--- config.mk ---
export PLATFORM = ihp-sg13g2
export DESIGN_NAME = sc_level_progress_counter
export DESIGN_NICKNAME = d
export VERILOG_FILES = /design/src/rtl/sc_level_progress_counter_pkg.sv /design/src/rtl/sc_level_progress_counter_pause_timer.sv /design/src/rtl/sc_level_progress_counter.sv
export SDC_FILE = /design/constraint.sdc
export NUM_CORES = 1
export LEC_CHECK = 0
export BUFFER_PORTS_ARGS = -buffer_cell sg13g2_buf_2
export CAP_MARGIN = 20
export CORE_MARGIN = 25
export CORE_UTILIZATION = 45
export DETAILED_ROUTE_END_ITERATION = 12
export HOLD_SLACK_MARGIN = 0.03
export MAX_ROUTING_LAYER = Metal4
export PLACE_DENSITY_LB_ADDON = 0.2
export SYNTH_ARGS = -nofsm -noshare
export SYNTH_HDL_FRONTEND = slang
export SYNTH_HIERARCHICAL = 1
export SYNTH_SLANG_ARGS = --single-unit
--- constraint.sdc ---
create_clock -name SC_LEVEL_PROGRESS_CLOCK_50 -period 1.5 [get_ports SC_LEVEL_PROGRESS_CLOCK_50]
set_clock_uncertainty 0.05 [all_clocks]
set_input_delay 0.3 -clock SC_LEVEL_PROGRESS_CLOCK_50 [delete_from_list [all_inputs] [get_ports SC_LEVEL_PROGRESS_CLOCK_50]]
set_output_delay 0.3 -clock SC_LEVEL_PROGRESS_CLOCK_50 [all_outputs]
set_load 0.005 [all_outputs]
--- src/rtl/sc_level_progress_counter_pkg.sv ---
// Shared constants and state encoding for the level/progress counter
// and the level state machine that decodes its outputs.
package sc_level_progress_counter_pkg;

  localparam int PROGRESS_TARGET = 20;
  localparam int MAX_LEVEL       = 3;
  localparam int LEVEL_NONE      = 0;

  typedef enum logic [1:0] {
    ST_IDLE  = 2'd0,
    ST_PLAY  = 2'd1,
    ST_PAUSE = 2'd2,
    ST_DONE  = 2'd3
  } state_e;

endpackage

--- src/rtl/sc_level_progress_counter_pause_timer.sv ---
// Loadable down-counter; o_tc flags a count of zero. The count parks at
// zero rather than wrapping, so o_tc stays set until the next load.
module sc_pause_timer #(
  parameter int PAUSE_WIDTH = 25
) (
  input  logic                   i_clk,
  input  logic                   i_rst_n,
  input  logic                   i_load,
  input  logic [PAUSE_WIDTH-1:0] i_load_val,
  input  logic                   i_dec,
  output logic                   o_tc
);

  logic [PAUSE_WIDTH-1:0] r_count;

  always_ff @(posedge i_clk or negedge i_rst_n) begin
    if (!i_rst_n) begin
      r_count <= '0;
    end else if (i_load) begin
      r_count <= i_load_val;
    end else if (i_dec && (r_count != '0)) begin
      r_count <= r_count - 1'b1;
    end
  end

  assign o_tc = (r_count == '0);

endmodule

--- src/rtl/sc_level_progress_counter.sv ---
// Level number and per-level row progress for the level state machine,
// with a fixed inter-level pause that freezes frog input.
//
// state    | meaning
// ST_IDLE  | no game running, waiting for StartGame
// ST_PLAY  | level in progress, frog pulses update progress
// ST_PAUSE | inter-level pause, inputs ignored until timer expires
// ST_DONE  | all levels complete, only reset exits
module sc_level_progress_counter
  import sc_level_progress_counter_pkg::*;
#(
  parameter int PROGRESS_WIDTH  = 5,
  parameter int PROGRESS_TARGET = sc_level_progress_counter_pkg::PROGRESS_TARGET,
  parameter int LEVEL_WIDTH     = 3,
  parameter int MAX_LEVEL       = sc_level_progress_counter_pkg::MAX_LEVEL,
  parameter int PAUSE_CYCLES    = 25000000,
  parameter int PAUSE_WIDTH     = 25
) (
  input  logic                      SC_LEVEL_PROGRESS_CLOCK_50,
  input  logic                      SC_LEVEL_PROGRESS_RESET_InLow,
  input  logic                      SC_LEVEL_PROGRESS_StartGame_In,
  input  logic                      SC_LEVEL_PROGRESS_FrogUp_In,
  input  logic                      SC_LEVEL_PROGRESS_FrogDown_In,
  input  logic                      SC_LEVEL_PROGRESS_FrogDied_In,
  input  logic                      SC_LEVEL_PROGRESS_StartCount_In,
  input  logic                      SC_LEVEL_PROGRESS_LevelFinished_In,
  input  logic                      SC_LEVEL_PROGRESS_FinishedGame_In,
  output logic [LEVEL_WIDTH-1:0]    SC_LEVEL_PROGRESS_CurrentLevel_Out,
  output logic [PROGRESS_WIDTH-1:0] SC_LEVEL_PROGRESS_LvlProgressCount_Out,
  output logic                      SC_LEVEL_PROGRESS_LevelUp_Out,
  output logic                      SC_LEVEL_PROGRESS_Pause_Out
);

  localparam logic [PROGRESS_WIDTH-1:0] LP_TARGET   = PROGRESS_WIDTH'(PROGRESS_TARGET);
  localparam logic [LEVEL_WIDTH-1:0]    LP_LVL_END  = LEVEL_WIDTH'(MAX_LEVEL + 1);
  localparam logic [LEVEL_WIDTH-1:0]    LP_LVL_NONE = LEVEL_WIDTH'(LEVEL_NONE);
  localparam logic [PAUSE_WIDTH-1:0]    LP_PAUSE_LD = PAUSE_WIDTH'(PAUSE_CYCLES - 1);

  state_e                    r_state;
  logic [LEVEL_WIDTH-1:0]    r_level;
  logic [PROGRESS_WIDTH-1:0] r_progress;
  logic                      r_level_up;
  logic                      r_pause;

  logic [PROGRESS_WIDTH-1:0] w_progress_nxt;
  logic [LEVEL_WIDTH-1:0]    w_level_inc;
  logic                      w_last_level;
  logic                      w_tmr_load;
  logic                      w_tmr_dec;
  logic                      w_tmr_tc;

  assign w_level_inc  = r_level + 1'b1;
  assign w_last_level = (w_level_inc == LP_LVL_END);
  assign w_tmr_load   = (r_state == ST_PLAY) && SC_LEVEL_PROGRESS_LevelFinished_In && !w_last_level;
  assign w_tmr_dec    = (r_state == ST_PAUSE);

  sc_pause_timer #(
    .PAUSE_WIDTH(PAUSE_WIDTH)
  ) u_pause_timer (
    .i_clk      (SC_LEVEL_PROGRESS_CLOCK_50),
    .i_rst_n    (SC_LEVEL_PROGRESS_RESET_InLow),
    .i_load     (w_tmr_load),
    .i_load_val (LP_PAUSE_LD),
    .i_dec      (w_tmr_dec),
    .o_tc       (w_tmr_tc)
  );

  // Priority: clear requests beat simultaneous up/down, which cancel out.
  always_comb begin
    w_progress_nxt = r_progress;
    if (SC_LEVEL_PROGRESS_StartCount_In || SC_LEVEL_PROGRESS_FrogDied_In) begin
      w_progress_nxt = '0;
    end else if (SC_LEVEL_PROGRESS_FrogUp_In && SC_LEVEL_PROGRESS_FrogDown_In) begin
      w_progress_nxt = r_progress;
    end else if (SC_LEVEL_PROGRESS_FrogUp_In) begin
      w_progress_nxt = (r_progress >= LP_TARGET) ? LP_TARGET : r_progress + 1'b1;
    end else if (SC_LEVEL_PROGRESS_FrogDown_In) begin
      w_progress_nxt = (r_progress == '0) ? '0 : r_progress - 1'b1;
    end
  end

  always_ff @(posedge SC_LEVEL_PROGRESS_CLOCK_50 or negedge SC_LEVEL_PROGRESS_RESET_InLow) begin
    if (!SC_LEVEL_PROGRESS_RESET_InLow) begin
      r_state    <= ST_IDLE;
      r_level    <= LP_LVL_NONE;
      r_progress <= '0;
      r_level_up <= 1'b0;
      r_pause    <= 1'b1;
    end else begin
      r_level_up <= 1'b0;
      case (r_state)
        ST_IDLE: begin
          r_level    <= LP_LVL_NONE;
          r_progress <= '0;
          r_pause    <= 1'b1;
          if (SC_LEVEL_PROGRESS_StartGame_In) begin
            r_state <= ST_PLAY;
            r_level <= LEVEL_WIDTH'(1);
            r_pause <= 1'b0;
          end
        end
        ST_PLAY: begin
          r_progress <= w_progress_nxt;
          if (SC_LEVEL_PROGRESS_LevelFinished_In) begin
            r_level    <= w_level_inc;
            r_level_up <= 1'b1;
            r_pause    <= 1'b1;
            r_state    <= w_last_level ? ST_DONE : ST_PAUSE;
          end
        end
        ST_PAUSE: begin
          r_progress <= '0;
          r_pause    <= 1'b1;
          if (w_tmr_tc) begin
            r_state <= ST_PLAY;
            r_pause <= 1'b0;
          end
        end
        ST_DONE: begin
          r_level    <= LP_LVL_END;
          r_progress <= '0;
          r_pause    <= 1'b1;
        end
        default: begin
          r_state    <= ST_IDLE;
          r_level    <= LP_LVL_NONE;
          r_progress <= '0;
          r_pause    <= 1'b1;
        end
      endcase
    end
  end

  // Endgame indication from the state machine is only legal once DONE.
  a_finished_game_only_in_done: assert property (
    @(posedge SC_LEVEL_PROGRESS_CLOCK_50) disable iff (!SC_LEVEL_PROGRESS_RESET_InLow)
    (r_state != ST_DONE) |-> SC_LEVEL_PROGRESS_FinishedGame_In
  );

  assign SC_LEVEL_PROGRESS_CurrentLevel_Out     = r_level;
  assign SC_LEVEL_PROGRESS_LvlProgressCount_Out = r_progress;
  assign SC_LEVEL_PROGRESS_LevelUp_Out          = r_level_up;
  assign SC_LEVEL_PROGRESS_Pause_Out            = r_pause;

endmodule

After elaboration in Yosys (flattened, before gate mapping)
Cells that the tools add are included.
{ "totals": {"register_bits": 37, "wordCells": 60, "input_bits": 9, "out_inout_bits": 10} }
{ "op_classes": {"n_eq_ne": 9, "n_lt_le_gt_ge": 1, "reduce_logical": 17, "addsub": 4, "muxes": 23} }
{ "op_table": {"columns": ["operator", "count"], "rows": [
  ["25-bit 2-to-1 mux", 2],
  ["5-bit 2-to-1 mux", 6],
  ["25-bit logical NOT", 1],
  ["25-bit nonzero test", 1],
  ["25-bit by 1-bit subtractor with 25-bit output (second input constant)", 1],
  ["5-bit one-hot mux with 2 select lines", 1],
  ["3-bit one-hot mux with 3 select lines", 1],
  ["1-bit 2-to-1 mux", 7],
  ["2-bit 2-to-1 mux", 3],
  ["2-bit inequality test (second input constant)", 3],
  ["2-bit one-hot mux with 3 select lines", 1],
  ["3-bit nonzero test", 2],
  ["5-bit by 1-bit adder with 5-bit output (second input constant)", 1],
  ["5-bit >= comparator (second input constant)", 1],
  ["5-bit logical NOT", 1],
  ["5-bit by 1-bit subtractor with 5-bit output (second input constant)", 1],
  ["2-bit == test (second input constant)", 2],
  ["1-bit logical AND", 4],
  ["4-bit by 3-bit inequality test with 1-bit output (second input constant)", 1],
  ["1-bit one-hot mux with 4 select lines", 1],
  ["2-bit AND reduction", 2],
  ["4-bit AND reduction", 1],
  ["3-bit by 1-bit adder with 3-bit output (second input constant)", 1],
  ["3-bit == test (second input constant)", 1],
  ["other kinds (8)", 8]
]} }

Longest topological paths before layout
Gate-level depths: netlist (run 1).
{ "depth": {"depth_word": 7, "ltp_mapped": 8} }

Cells and area by module
The synthesis (run 1) kept the hierarchy.
{ "by_module_without_submodules": {"columns": ["mod", "instances", "area_per_inst_um2", "cells_each"], "rows": [
  ["sc_pause_timer", 1, 2814.0, 178],
  ["sc_level_progress_counter", 1, 1594.7, 109]
]} }

Least setup slack after synthesis (run 1)
Ideal clock, no wire load.
{ "synth_path": {"path_type": "register to register", "start": "register u_pause_timer.r_count[22]", "end": "register r_pause, in the netlist SC_LEVEL_PROGRESS_Pause_Out", "t_arrival_ns": 1.096, "path_stages_with_launch": 9, "setup_ns": 0.128, "synth_period_minus_slack_ns": 1.274, "path_buffers": 2, "slack_ns": 0.226, "cell_sequence": "dfrbpq_1 -> or4_1 -> buf_4 -> or4_1 -> buf_4 -> nor2_2 -> and2_1 -> a21oi_1 -> o21ai_1"} }
{ "synth_via": {"elab_chain_len": 3} }
{ "synth_lines": {"columns": ["item", "line_no", "source"], "rows": [
  ["start, declared", "sc_level_progress_counter_pause_timer.sv:14", "logic [PAUSE_WIDTH-1:0] r_count;"],
  ["start signal, assigned", "sc_level_progress_counter_pause_timer.sv:20", "r_count <= i_load_val;"],
  ["start signal, assigned", "sc_level_progress_counter_pause_timer.sv:22", "r_count <= r_count - 1'b1;"],
  ["25-bit logical NOT", "sc_level_progress_counter_pause_timer.sv:26", "assign o_tc = (r_count == '0);"],
  ["net w_tmr_tc", "sc_level_progress_counter.sv:50", "logic w_tmr_tc;"],
  ["1-bit 2-to-1 mux", "sc_level_progress_counter.sv:114", "if (w_tmr_tc) begin"],
  ["1-bit one-hot mux with 4 select lines", "sc_level_progress_counter.sv:91", "case (r_state)"],
  ["end signal, assigned", "sc_level_progress_counter.sv:95", "r_pause <= 1'b1;"],
  ["end signal, assigned", "sc_level_progress_counter.sv:113", "r_pause <= 1'b1;"],
  ["end signal, assigned", "sc_level_progress_counter.sv:116", "r_pause <= 1'b0;"],
  ["end, declared", "sc_level_progress_counter.sv:43", "logic r_pause;"]
]} }
The timed path passes the listed nets, and every way through them passes these cells.
A chain may end at the register's enable or synchronous reset.

Worst setup path after layout (run 1)
{ "layout_path": {"start": "register u_pause_timer.r_count[13]", "end": "register u_pause_timer.r_count[11]"} }
{ "layout_via": {"elab_chain_len": 3} }
{ "layout_lines": {"columns": ["item", "line_no", "source"], "rows": [
  ["25-bit nonzero test", "sc_level_progress_counter_pause_timer.sv:21", "end else if (i_dec && (r_count != '0)) begin"],
  ["1-bit logical AND", "sc_level_progress_counter_pause_timer.sv:21", null],
  ["2-bit nonzero test (no source line)", null, null]
]} }
No other way between the ends.

==> impl_summary.md, run 1 <==
Pwr
The clock network burns 26.0% of the power. The switching part of the total power is 14.95%. The proportion of power drawn by combinational gates is 2.8%.

The internal portion of the total power is 1488 uW. The part of the total power dissipated in sequential elements is 71.2%. The static leakage power is 0.2898 uW. The power density over the cells is 353.2 mW/mm^2.

For this design the total switching power over the nets is 261.6 uW. The worst-case IR drop observed on VDD is 3570 uV.

Drt
The final route contains 2166 vias. The number of DRC violations after detailed-routing iteration 0 is 194. The overall routed net length is 7113 um. The iteration count of the initial detailed-routing pass is 4. The remaining number of nets flagged by the antenna check after routing is 0. The average vias per placed instance is 5.934.

The residual DRC count is 0. After detailed routing, the average wire length per cell comes to 19.49 um.

Die
The floorplan die area is 0.02220 mm^2. The cell row count is 25. The number of tap cells added at floorplan is 0. The boundary pin count is 19. The floorplan die width is 149.0 um.

The starting density of the core is 47.41%. In this run the vertical extent of the chip is 149.0 um. The floorplan step defined a core boundary enclosing 0.009299 mm^2.

Finish
The post-route non-filler standard cell count is 365. Of the cells placed in the final design, the portion with a size suffix greater than 1 is 10.96%. Counting the fill cells in the layout gives 543.

The area growth from synthesis to layout is 12.39%. At the end of the flow, the number of nets in the layout was 373. The number of antenna diodes in the final layout is 0.

Setup path
The critical path is of the flop to flop type. For the worst setup path, the data required time is 1560 ps. The top fanout value on the critical path is 7. The worst setup path is launched from a flop. The worst setup path is captured at a flop. The worst setup slack for register-to-register paths is 100 ps.

The start point of the critical path is u_pause_timer/r_count[13]. The worst path arrival time is 1470 ps. In this run the critical register-to-register path is launched from u_pause_timer/r_count[13].

Timing
The shortest period the worst path allows is 1403 ps. The final number of hold-violating endpoints came to 0. The count of final setup violators is 0.

The max-fanout violation count is 0. The slack of the critical path is 96.69 ps. Headroom to the max-slew limit came out at 88.68%.

The final number of max-transition violations is 0. The ratio of final minimum period to clock period is 93.55%. Timing would allow up to 0.7126 GHz.

At the pin with the least slew margin, the transition time is 283.9 ps.

Synth
Counting instances in the post-synthesis netlist gives the leading cell types as sg13g2_o21ai_1, sg13g2_dfrbpq_1, sg13g2_nand2_1, sg13g2_nor4_1. Sorting the synthesized cells by area gives the leading types as sg13g2_dfrbpq_1, sg13g2_o21ai_1, sg13g2_nor4_1, sg13g2_nand2_1, sg13g2_nand2b_1. The netlist uses 38 different library cells. The most numerous cell in the Yosys netlist is sg13g2_o21ai_1.

The biggest area contributor in the post-synthesis netlist is sg13g2_dfrbpq_1. The mapped netlist covers 0.004409 mm^2. The post-synthesis sequential element count is 37. The part of the Yosys area used for sequential elements is 41.11%. The Yosys step of the flow raised 4 warnings. Averaged over all synthesized cells, the footprint is 15.36 um^2.

The top flip-flop cell by instance count after synthesis is sg13g2_dfrbpq_1. The cell count after synthesis is 287. In this run the biggest area consumer among cell types represents 41.11% of the synthesized area.

Clock tree
After clock tree synthesis, the clock-pin slew on the worst setup and hold paths is 40 ps. At the later pin of the worst-skew pair, clock insertion delay measures 230 ps. The clock drives 37 sinks. The number of clock buffers added by TritonCTS is 9. The root buffer cell chosen for the clock tree is sg13g2_buf_4. In this run the deepest clock path goes through 2 buffers. TritonCTS built the clock tree. The maximum level of the CTS H-tree is 3.

Placement
The number of buffers added on ports is 17. After legalization and detailed placement, the total HPWL measured 5478 um. At the end of routability-driven placement, the weighted congestion stood at 0.6086. The total placed cells including tap cells is 352. Before CTS, the worst setup slack after placement is 102.7 ps.

Global route
The number of antenna violations at the first check in global routing is 0. The pin count of the biggest net entering global routing is 9. The via count of the first global-routing pass is 2154. The global-route total usage across every layer is 6.665%. The remaining global-route overflow is 0. The global-route wire length before repair is 12200 um.

Job
The max-capacitance violation count is 0.

Min path
In this run the most critical hold path is launched from SC_LEVEL_PROGRESS_LevelFinished_In. The tightest min-delay check is of the input pin to flop type.

Outcome
The flow ran to the end, and the final reports show no timing, DRC or antenna violations.
[flip-flops by register name (all words and copies together) (netlist names)]
signal and count:
SC_LEVEL_PROGRESS_Pause_Out 1, SC_LEVEL_PROGRESS_LvlProgressCount_Out 5, SC_LEVEL_PROGRESS_CurrentLevel_Out 3, r_state 2, SC_LEVEL_PROGRESS_LevelUp_Out 1, u_pause_timer/r_count 25
[layer usage]
metal   wire (um)  track usage, %  vias to the layer above
Metal1          -               -                     1188
Metal2       3708           12.15                      947
Metal3       3292           7.569                       31
Metal4        112               0                        0
Metal5          0               -                        -
[power by group through the flow]
stage | clock, uW | combinational (uW) | sequential (uW)
after floorplan | 0 | 24.7 | 1260
after global placement | 0 | 48.2 | 1260
after detailed placement | 0 | 49.0 | 1260
after CTS | 473 | 49.1 | 1250
after global routing | 521 | 57.2 | 1240
final | 455 | 49.6 | 1250
[through the flow]
step	TNS [ps]	utilization (%)	power (uW)	cell area, um^2	hold WS [ps]
floorplan	0	-	1285	4576	223.5
global placement	0	51.47	1308	4786	239.9
detailed placement	0	51.47	1309	4786	243.2
CTS	0	53.05	1768	4933	219.1
global route	-3.895	53.29	1822	4955	216.4
finish	0	53.29	1750	4955	230.8
[placed cells by master, fill, tap and decap left out, drive strengths merged]
| master | count |
|---|---|
| nand2 | 24 |
| tiehi | 17 |
| xor2 | 7 |
| nor3 | 13 |
| nor4 | 18 |
| inv | 17 |
| nand4 | 3 |
| a21o | 6 |
| or2 | 4 |
| xnor2 | 7 |
| a221oi | 5 |
| mux2 | 7 |
| nand2b | 13 |
| and2 | 7 |
| nor2b | 7 |
| nand3b | 3 |
| a22oi | 7 |
| dfrbpq | 37 |
| and3 | 1 |
| tielo | 8 |
| o21ai | 45 |
| a21oi | 12 |
| nor2 | 15 |
| or4 | 7 |
| or3 | 4 |
| nand3 | 4 |
| buf | 67 |
[cells by family (layout without fill, tap and decap cells)]
family / Yosys count / count (layout) / synth area share, %
other: 2 / 25 / 0.3292
buffers and inverters: 29 / 84 / 7.161
DFF: 37 / 37 / 41.11
muxes: 7 / 7 / 2.922
AOI/OAI and AO/OA: 75 / 75 / 16.83
and+or+nand+nor: 123 / 123 / 27.04
xor gates and xnor gates: 14 / 14 / 4.609
[layout make-up]
cell class                      instances  area [um^2]  area share [%]
Tie cell                               25        181.4           3.662
Timing Repair Buffer                   58        457.2           9.227
Multi-Input combinational cell        219         2281           46.03
Clock buffer                            9        130.6           2.636
Sequential cell                        37         1813           36.58
Inverter                               14        76.20           1.538
Clock inverter                          3        16.33          0.3295
[worst paths after layout]
check                                                     end  depth (start not counted)
min in group asynchronous            u_pause_timer/r_count[6]                          1
worst max register to register      u_pause_timer/r_count[11]                          6
max in group asynchronous           u_pause_timer/r_count[15]                          3
worst min-delay path            SC_LEVEL_PROGRESS_LevelUp_Out                          2
worst max-delay path                u_pause_timer/r_count[11]                          6
worst min register to register    SC_LEVEL_PROGRESS_Pause_Out                          2
[repair_timing]
| item | in CTS | in global routing |
|---|---|---|
| hold buffers | 0 | 0 |
| setup buffers | 0 | 1 |
| gates resized for setup | 0 | 2 |
| endpoints found under the setup margin | 0 | 9 |
[worst max-delay path, cell delays in order, from the launching register on]
cell             delay [ps]
sg13g2_dfrbpq_1         200
sg13g2_or4_2            300
sg13g2_or4_1            310
sg13g2_nor2_2           130
sg13g2_buf_1            140
sg13g2_nor4_1            70
sg13g2_nand2b_1          80
No activity file was read; power rests on OpenSTA's default activity.
==> inputs of run 2 (changes only) <==
--- a/config.mk
+++ b/config.mk
@@ -15,5 +15,4 @@
 export PLACE_DENSITY_LB_ADDON = 0.2
 export SYNTH_ARGS = -nofsm -noshare
 export SYNTH_HDL_FRONTEND = slang
-export SYNTH_HIERARCHICAL = 1
 export SYNTH_SLANG_ARGS = --single-unit
==> run 2 against run 1 <==
Effect of this change:
- routed wire length fell by 11%
- largest power group unchanged
- largest cell class is now flip-flops and latches
- global-route usage shrank 0.20 points
- combinational power is 25% lower
- critical path depth down 1
- hold slack lost 33 ps
- register-to-register slack about the same
- sequential power is essentially flat
- via count fell by 19%
- fmax grew 0.95%
- utilization rose by 0.089 points
- cell count decreased by 22%
==> impl_summary.md, run 2 <==
Setup path
The worst path arrival time came to 1450 ps (-20 ps). Among all stages on the critical path, the largest delay is contributed by sg13g2_or3_2. The critical path goes through nor3_1 -> nand4_1 -> or3_2 -> nor4_1 -> mux2_1. The top fanout value on the critical path was 5 (-2).

STA classifies the critical path startpoint as a flop. The endpoint type of the worst setup path is a flop. The endpoint required time on the critical path came to 1560 ps (about the same). The critical path is of the flop to flop type. The delay of the slowest cell on the worst path is 260 ps (-50 ps).

Die
The cell row count is 23 (-8.0%). The core footprint came to 0.007845 mm^2 (-16%). The starting density of the core came to 47.46% (about the same).

The number of tap cells added at floorplan is 0 (unchanged). The floorplan die area is 0.01987 mm^2 (-10%). The floorplan die width is 141.0 um (-5.4%). The vertical die dimension came to 141.0 um (-5.4%).

The boundary pin count is 19 (unchanged).

Timing
The ratio of final minimum period to clock period is 92.68% (-0.88 points). The max-fanout violation count came to 0 (unchanged). The worst max-slew margin expressed relative to the limit is 90.13% (+1.5 points). The timing-limited maximum frequency is 0.7194 GHz (+0.95%). The final number of max-transition violations is 0 (unchanged). The final number of hold-violating endpoints is 0 (unchanged). The sum of negative setup slack is 0 ps (unchanged). The count of final setup violators is 0 (unchanged). The worst hold slack after final layout was 197.9 ps (-32.92 ps).

The shortest period the worst path allows came to 1390 ps (-13.18 ps). Setup repair after global routing left no endpoint under its margin. The measured slew at the worst slew-check pin is 247.5 ps (-36.42 ps).

Clock tree
The maximum number of buffers from clock root to sink is 2 (unchanged). The total clock buffers created by CTS came to 9 (unchanged). The count of instances resized after the clock tree is built is 0 (unchanged). The TritonCTS clock tree is done. The TritonCTS sink count was 37 (unchanged). The number of buffers inserted for hold repair after clock tree synthesis is 0 (unchanged). The root buffer cell chosen for the clock tree is sg13g2_buf_4. The clock slew seen by the registers of the worst setup and hold paths is 40 ps (about the same).

The maximum level of the CTS H-tree came to 3 (unchanged). The clock insertion delay at the later pin of the skew report is 230 ps (about the same).

Job
The max-capacitance violation count is 0 (unchanged).

Synth
The top flip-flop cell by instance count after synthesis is sg13g2_dfrbpq_1. The post-synthesis sequential element count was 37 (unchanged). By count the netlist is led by sg13g2_dfrbpq_1, sg13g2_o21ai_1, sg13g2_nand3_1, sg13g2_nand2_1, sg13g2_inv_1. sg13g2_dfrbpq_1 takes more of the synthesized area than any other cell.

The number of nets handed over by synthesis was 244. The warning count from the yosys run was 1 (-3). The part of the Yosys area used for sequential elements came to 48.69% (+7.6 points). By area the synthesized netlist is led by sg13g2_dfrbpq_1, sg13g2_o21ai_1, sg13g2_nand3_1, sg13g2_nand2_1, sg13g2_a21oi_1. The cell count after synthesis is 235 (-18%).

The top-area cell type share of the netlist area was 48.69% (+7.6 points). The cell area after synthesis was 0.003723 mm^2 (-16%). The distinct cell type count after synthesis is 29 (-24%). By instance count, the leading cell after synthesis is sg13g2_dfrbpq_1. The mean area per synthesized cell is 15.84 um^2 (+3.1%).

Global route
The number of antenna violations at the first check in global routing is 0 (unchanged). The remaining global-route overflow came to 0 (unchanged). The global-route wire length before repair came to 10520 um (-14%). The via count of the first global-routing pass is 1825 (-15%).

The global-route total usage across every layer is 6.467% (-0.20 points). The pin count of the biggest net entering global routing came to 9 (unchanged).

Placement
The number of buffers added on ports is 17 (unchanged). The final RePlAce weighted congestion was 0.5898 (-3.1%). The HPWL after detailed placement came to 4700 um (-14%).

Pwr
The static leakage power is 0.2467 uW (-15%). The power density over the cells is 413.4 mW/mm^2 (+17%). The internal power summed over all cells is 1476 uW (-0.80%).

The net switching component of the power came to 254.8 uW (-2.6%). The clock network power share was 26.4% (+0.4 points). The proportion of power drawn by combinational gates is 2.1% (-0.7 points). The worst IR drop on VDD is 4124 uV (+16%). The switching part of the total power was 14.72% (-0.23 points). The part of the total power dissipated in sequential elements is 71.5% (+0.3 points).

Drt
The detailed-route wire length per cell was 22.22 um (+14%). The residual DRC count was 0 (unchanged). The number of DRC violations after detailed-routing iteration 0 is 168 (-13%). The overall routed net length is 6333 um (-11%). The iteration count of the initial detailed-routing pass is 4 (unchanged). The average vias per placed instance came to 6.172 (+4.0%). The via count was 1759 (-19%).

The remaining number of nets flagged by the antenna check after routing is 0 (unchanged).

Finish
The post-layout utilization of the core is 53.38% (+0.089 points). The flip-flop count of the largest register after layout came to 25 (unchanged). The antenna diode count is 0 (unchanged). The fraction of final layout cells with drive strength greater than 1 is 12.28% (+1.3 points).

Leaving out fill and tap cells, the most frequent cell in the layout is sg13g2_dfrbpq_1. In the layout the commonest cells are sg13g2_dfrbpq_1, sg13g2_o21ai_1, sg13g2_buf_1. More flip-flops sit in one register than any other, and that register is u_pause_timer.r_count. The final net count is 293 (-21%). The number of fill cells came to 450 (-17%). The area growth from synthesis to layout was 12.48% (about the same).

Min path
The type of the tightest min-delay check is input pin to flop.

Outcome
The run finished with clean final reports.
-- run 2: changes by cell type after synthesis, sizes merged, moves of 4 or more --
cell	previous run	this run
a22oi	7	2
buf	15	9
mux2	7	3
nand2	24	15
nand2b	13	7
nand3	4	17
nor4	18	9
o21ai	45	32
or2	4	8
or4	7	0
xnor2	7	2
-- run 2: what timing repair did --
item,in CTS,in global routing
endpoints found under the setup margin,0,10
setup buffers,0,2
hold endpoints to repair,0,0
-- run 2: kinds of logic (layout without fill, tap and decap cells) --
family                 Yosys count  count (layout)  share of synthesized area [%]
AO/OA/AOI/OAI                   56              56                          14.91
XOR/XNOR                         6               6                          2.339
buffers and inverters           22              72                          3.899
flip-flops                      37              37                          48.69
multiplexers                     3               3                          1.462
AND/OR/NAND/NOR                111             111                          28.70
-- run 2: layer usage --
metal | track usage (%) | vias up | routed length [um]
Metal2 | 12.52 | 770 | 3604
Metal5 | - | - | 0
Metal4 | 0 | 0 | 67
Metal3 | 6.785 | 21 | 2661
Metal1 | - | 968 | -
-- run 2: final timing paths --
kind	start	endpoint	slack, ps	depth (start not counted)
worst max-delay path	u_pause_timer.r_count[7]	u_pause_timer.r_count[23]	110	5
worst min-delay path	SC_LEVEL_PROGRESS_LevelFinished_In	SC_LEVEL_PROGRESS_LevelUp_Out	200	2
worst max register to register	u_pause_timer.r_count[7]	u_pause_timer.r_count[23]	110	5
worst min register to register	SC_LEVEL_PROGRESS_Pause_Out	SC_LEVEL_PROGRESS_Pause_Out	260	2
max in group asynchronous	SC_LEVEL_PROGRESS_RESET_InLow	u_pause_timer.r_count[12]	750	3
min in group asynchronous	SC_LEVEL_PROGRESS_RESET_InLow	u_pause_timer.r_count[14]	270	1
-- run 2: worst max-delay path, delay by kind of cell (launching register included) --
kind	cells	cell delay [ps]
AND/OR/NAND/NOR	4	830
flip-flops	1	200
multiplexers	1	190
-- run 2: power by group through the flow --
| stage | clock network (uW) | registers, uW | logic (uW) |
|---|---|---|---|
| 6_report | 456 | 1240 | 37.1 |
| 5_1_grt | 505 | 1240 | 41.6 |
| 4_1_cts | 467 | 1240 | 37.4 |
| 3_5_place_dp | 0 | 1250 | 37.0 |
| 3_3_place_gp | 0 | 1250 | 36.7 |
| 2_1_floorplan | 0 | 1250 | 10.9 |
-- run 2: through the flow --
step / cells / area (um^2) / total power, uW / setup WS (ps)
floorplan: 235 / 3723 / 1263 / 66.05
global placement: 271 / 4017 / 1288 / 79.85
detailed placement: 271 / 4017 / 1289 / 59.04
CTS: 283 / 4164 / 1742 / 44.45
global route: 285 / 4188 / 1783 / 32.84
finish: 285 / 4188 / 1731 / 109.9
-- run 2: final cells by class --
cell class | instances | area, um^2 | share of cell area, %
flip-flops and latches | 37 | 1813 | 43.28
inverters | 13 | 70.76 | 1.690
clock buffers | 9 | 130.6 | 3.120
repair buffers | 47 | 391.9 | 9.359
multi-input cells | 176 | 1765 | 42.16
clock inverters | 3 | 16.33 | 0.3899
==> inputs of run 3 (changes only) <==
--- a/config.mk
+++ b/config.mk
@@ -5,11 +5,11 @@
 export SDC_FILE = /design/constraint.sdc
 export NUM_CORES = 1
 export LEC_CHECK = 0
-export BUFFER_PORTS_ARGS = -buffer_cell sg13g2_buf_2
 export CAP_MARGIN = 20
 export CORE_MARGIN = 25
 export CORE_UTILIZATION = 45
 export DETAILED_ROUTE_END_ITERATION = 12
+export DONT_BUFFER_PORTS = 1
 export HOLD_SLACK_MARGIN = 0.03
 export MAX_ROUTING_LAYER = Metal4
 export PLACE_DENSITY_LB_ADDON = 0.2
==> run 3 against run 2 <==
Effect of this change:
- register-to-register slack barely moved
- routed wire length shrank 0.27%
- first-iteration DRC count shrank 39%
- critical path type unchanged
- highest routed layer unchanged
==> impl_summary.md, run 3 (same netlist as run 2, synthesis figures left out) <==
Setup path
The endpoint required time on the critical path is 1560 ps (about the same). The total number of cells along the worst setup path was 5 (unchanged). The nature of the critical path startpoint is a flop.

The worst path arrival time is 1450 ps (about the same). The delay of the slowest cell on the worst path is 250 ps (about the same). The count of buffering cells on the critical path with inverters included is 0 (unchanged). Grouping stages by cell kind, the critical path spends the most delay in simple AND/OR/NAND/NOR gates.

The signal on the critical path passes through nor4_2 -> nand4_1 -> or3_2 -> nor4_1 -> mux2_1. STA classifies the critical path endpoint as a flop. The cell with the largest stage delay on the worst path is sg13g2_or3_2. The cell depth of the worst flop-to-flop path is 5 (unchanged). The top fanout value on the critical path is 5 (unchanged).

The critical path in this run is classified as flop to flop.

Outcome
The run finished with clean final reports.

Die
The cell row count was 23 (unchanged). The number of tap cells added at floorplan is 0 (unchanged). The core footprint came to 0.007845 mm^2 (unchanged). The starting density of the core came to 47.46% (unchanged). The vertical die dimension is 141.0 um (unchanged). The floorplan die area is 0.01987 mm^2 (unchanged). The boundary pin count came to 19 (unchanged). The floorplan die width is 141.0 um (unchanged).

Timing
The max-fanout violation count came to 0 (unchanged). The worst max-slew margin expressed relative to the limit is 87.97% (-2.2 points). The final number of hold-violating endpoints is 0 (unchanged). The sum of negative setup slack is 0 ps (unchanged). The ratio of final minimum period to clock period is 93.04% (+0.36 points).

The final number of max-transition violations is 0 (unchanged). The timing-limited maximum frequency is 0.7165 GHz (-0.39%). The shortest period the worst path allows came to 1396 ps (+5.449 ps). The worst hold slack after final layout was 119.2 ps (-78.73 ps). The count of final setup violators came to 0 (unchanged). Setup repair after global routing left no endpoint under its margin. The measured slew at the worst slew-check pin is 301.6 ps (+54.16 ps).

Global route
The remaining global-route overflow is 0 (unchanged). The global-route wire length before repair is 10550 um (+0.28%). The global-route total usage across every layer is 6.573% (+0.11 points).

The number of antenna violations at the first check in global routing came to 0 (unchanged). The via count of the first global-routing pass is 1755 (-3.8%). The pin count of the biggest net entering global routing is 38 (+29).

Min path
The worst hold path cell count is 1 (-1). The type of the tightest min-delay check is input pin to flop.

Clock tree
The maximum number of buffers from clock root to sink is 2 (unchanged). The maximum level of the CTS H-tree is 3 (unchanged). The TritonCTS sink count is 37 (unchanged). The master cell of the clock root buffer is sg13g2_buf_4. The clock insertion delay at the later pin of the skew report is 220 ps (about the same). The clock slew seen by the registers of the worst setup and hold paths came to 40 ps (about the same). The TritonCTS clock tree is done. The total clock buffers created by CTS is 9 (unchanged).

Pwr
The static leakage power came to 0.2561 uW (+3.8%). The total power is 1705 uW (-1.5%). The worst IR drop on VDD was 3926 uV (-4.8%). The power density over the cells is 427.0 mW/mm^2 (+3.3%).

Drt
The iteration count of the initial detailed-routing pass is 4 (unchanged). The via count was 1750 (-0.51%). The residual DRC count is 0 (unchanged). The remaining number of nets flagged by the antenna check after routing is 0 (unchanged). The average vias per placed instance was 6.731 (+9.1%). The number of DRC violations after detailed-routing iteration 0 is 102 (-39%). The Metal2 wire length was 3414 um (-5.3%). The overall routed net length is 6316 um (-0.27%).

The routed length on Metal4 is 193 um (+190%). The length of routed Metal3 wiring is 2708 um (+1.8%). The detailed-route wire length per cell was 24.29 um (+9.3%).

Job
The max-capacitance violation count is 0 (unchanged).

Placement
The final RePlAce weighted congestion is 0.5918 (+0.34%). The HPWL after detailed placement was 4547 um (-3.3%). The number of buffers added on ports is 0 (-17). The post-detailed-placement cell area is 0.003805 mm^2 (-5.3%).

Finish
The flip-flop count of the largest register after layout is 25 (unchanged). u_pause_timer.r_count holds more flip-flops than any other register. The post-layout utilization of the core is 50.88% (-2.5 points).

The fraction of final layout cells with drive strength greater than 1 came to 7.308% (-5.0 points). Leaving out fill and tap cells, the most frequent cell in the layout is sg13g2_dfrbpq_1. The library cells used most frequently in the layout, excluding fill and tap cells, are sg13g2_dfrbpq_1, sg13g2_o21ai_1, sg13g2_buf_1. The final net count is 268 (-8.5%). The post-route cell area came to 0.003992 mm^2 (-4.7%). The antenna diode count is 0 (unchanged). The area growth from synthesis to layout is 7.212%.
==> run 3: changes by cell type in the layout (fill, tap and decap cells not counted), sizes merged <==
cell,change
buf,-25
==> run 3: routing by layer <==
| layer | global-route usage [%] | part of all wire [%] |
|---|---|---|
| Metal4 | 0 | 3.1 |
| Metal3 | 7.089 | 43 |
| Metal5 | - | 0 |
| Metal2 | 12.47 | 54 |
==> run 3: final timing paths <==
kind	start	end	slack [ps]
max	u_pause_timer.r_count[3]	u_pause_timer.r_count[23]	100
min in group asynchronous	SC_LEVEL_PROGRESS_RESET_InLow	u_pause_timer.r_count[15]	130
min reg2reg	SC_LEVEL_PROGRESS_Pause_Out	SC_LEVEL_PROGRESS_Pause_Out	260
max reg2reg	u_pause_timer.r_count[3]	u_pause_timer.r_count[23]	100
min	SC_LEVEL_PROGRESS_LevelFinished_In	SC_LEVEL_PROGRESS_LevelUp_Out	120
max in group asynchronous	SC_LEVEL_PROGRESS_RESET_InLow	SC_LEVEL_PROGRESS_LvlProgressCount_Out[3]	1240
==> run 3: layout make-up <==
class,instances,area (um^2)
inverter,13,70.76
timing repair buffer,22,170.6
fill,461,3854
multi-input combinational,176,1791
sequential,37,1813
clock inverter,3,16.33
clock buffer,9,130.6
==> run 3: report_power, final <==
part	switching [uW]	total [uW]	internal (uW)
sequential	0	1240	1240
combinational	6.25	11.2	4.91
clock	229	455	226
==> run 3: timing repair <==
item / 4_1_cts / 5_1_grt
hold endpoints to repair: 0 / 0
setup buffers: 0 / 1
resized for setup: 0 / 3
hold buffers: 0 / 0
endpoints found under the setup margin: 0 / 15
==> run 3: through the flow <==
step,worst slack [ps],cells
3_3_place_gp,74.46,247
3_5_place_dp,7.345,247
5_1_grt,0.9871,260
4_1_cts,5.701,259
2_1_floorplan,66.05,235
6_report,104.4,260
==> run 3: worst register-to-register path, stage by stage, from the launching register on <==
cell             delay, ps
sg13g2_dfrbpq_1        210
sg13g2_nor4_2          220
sg13g2_nand4_1         190
sg13g2_or3_2           250
sg13g2_nor4_1          160
sg13g2_mux2_1          200
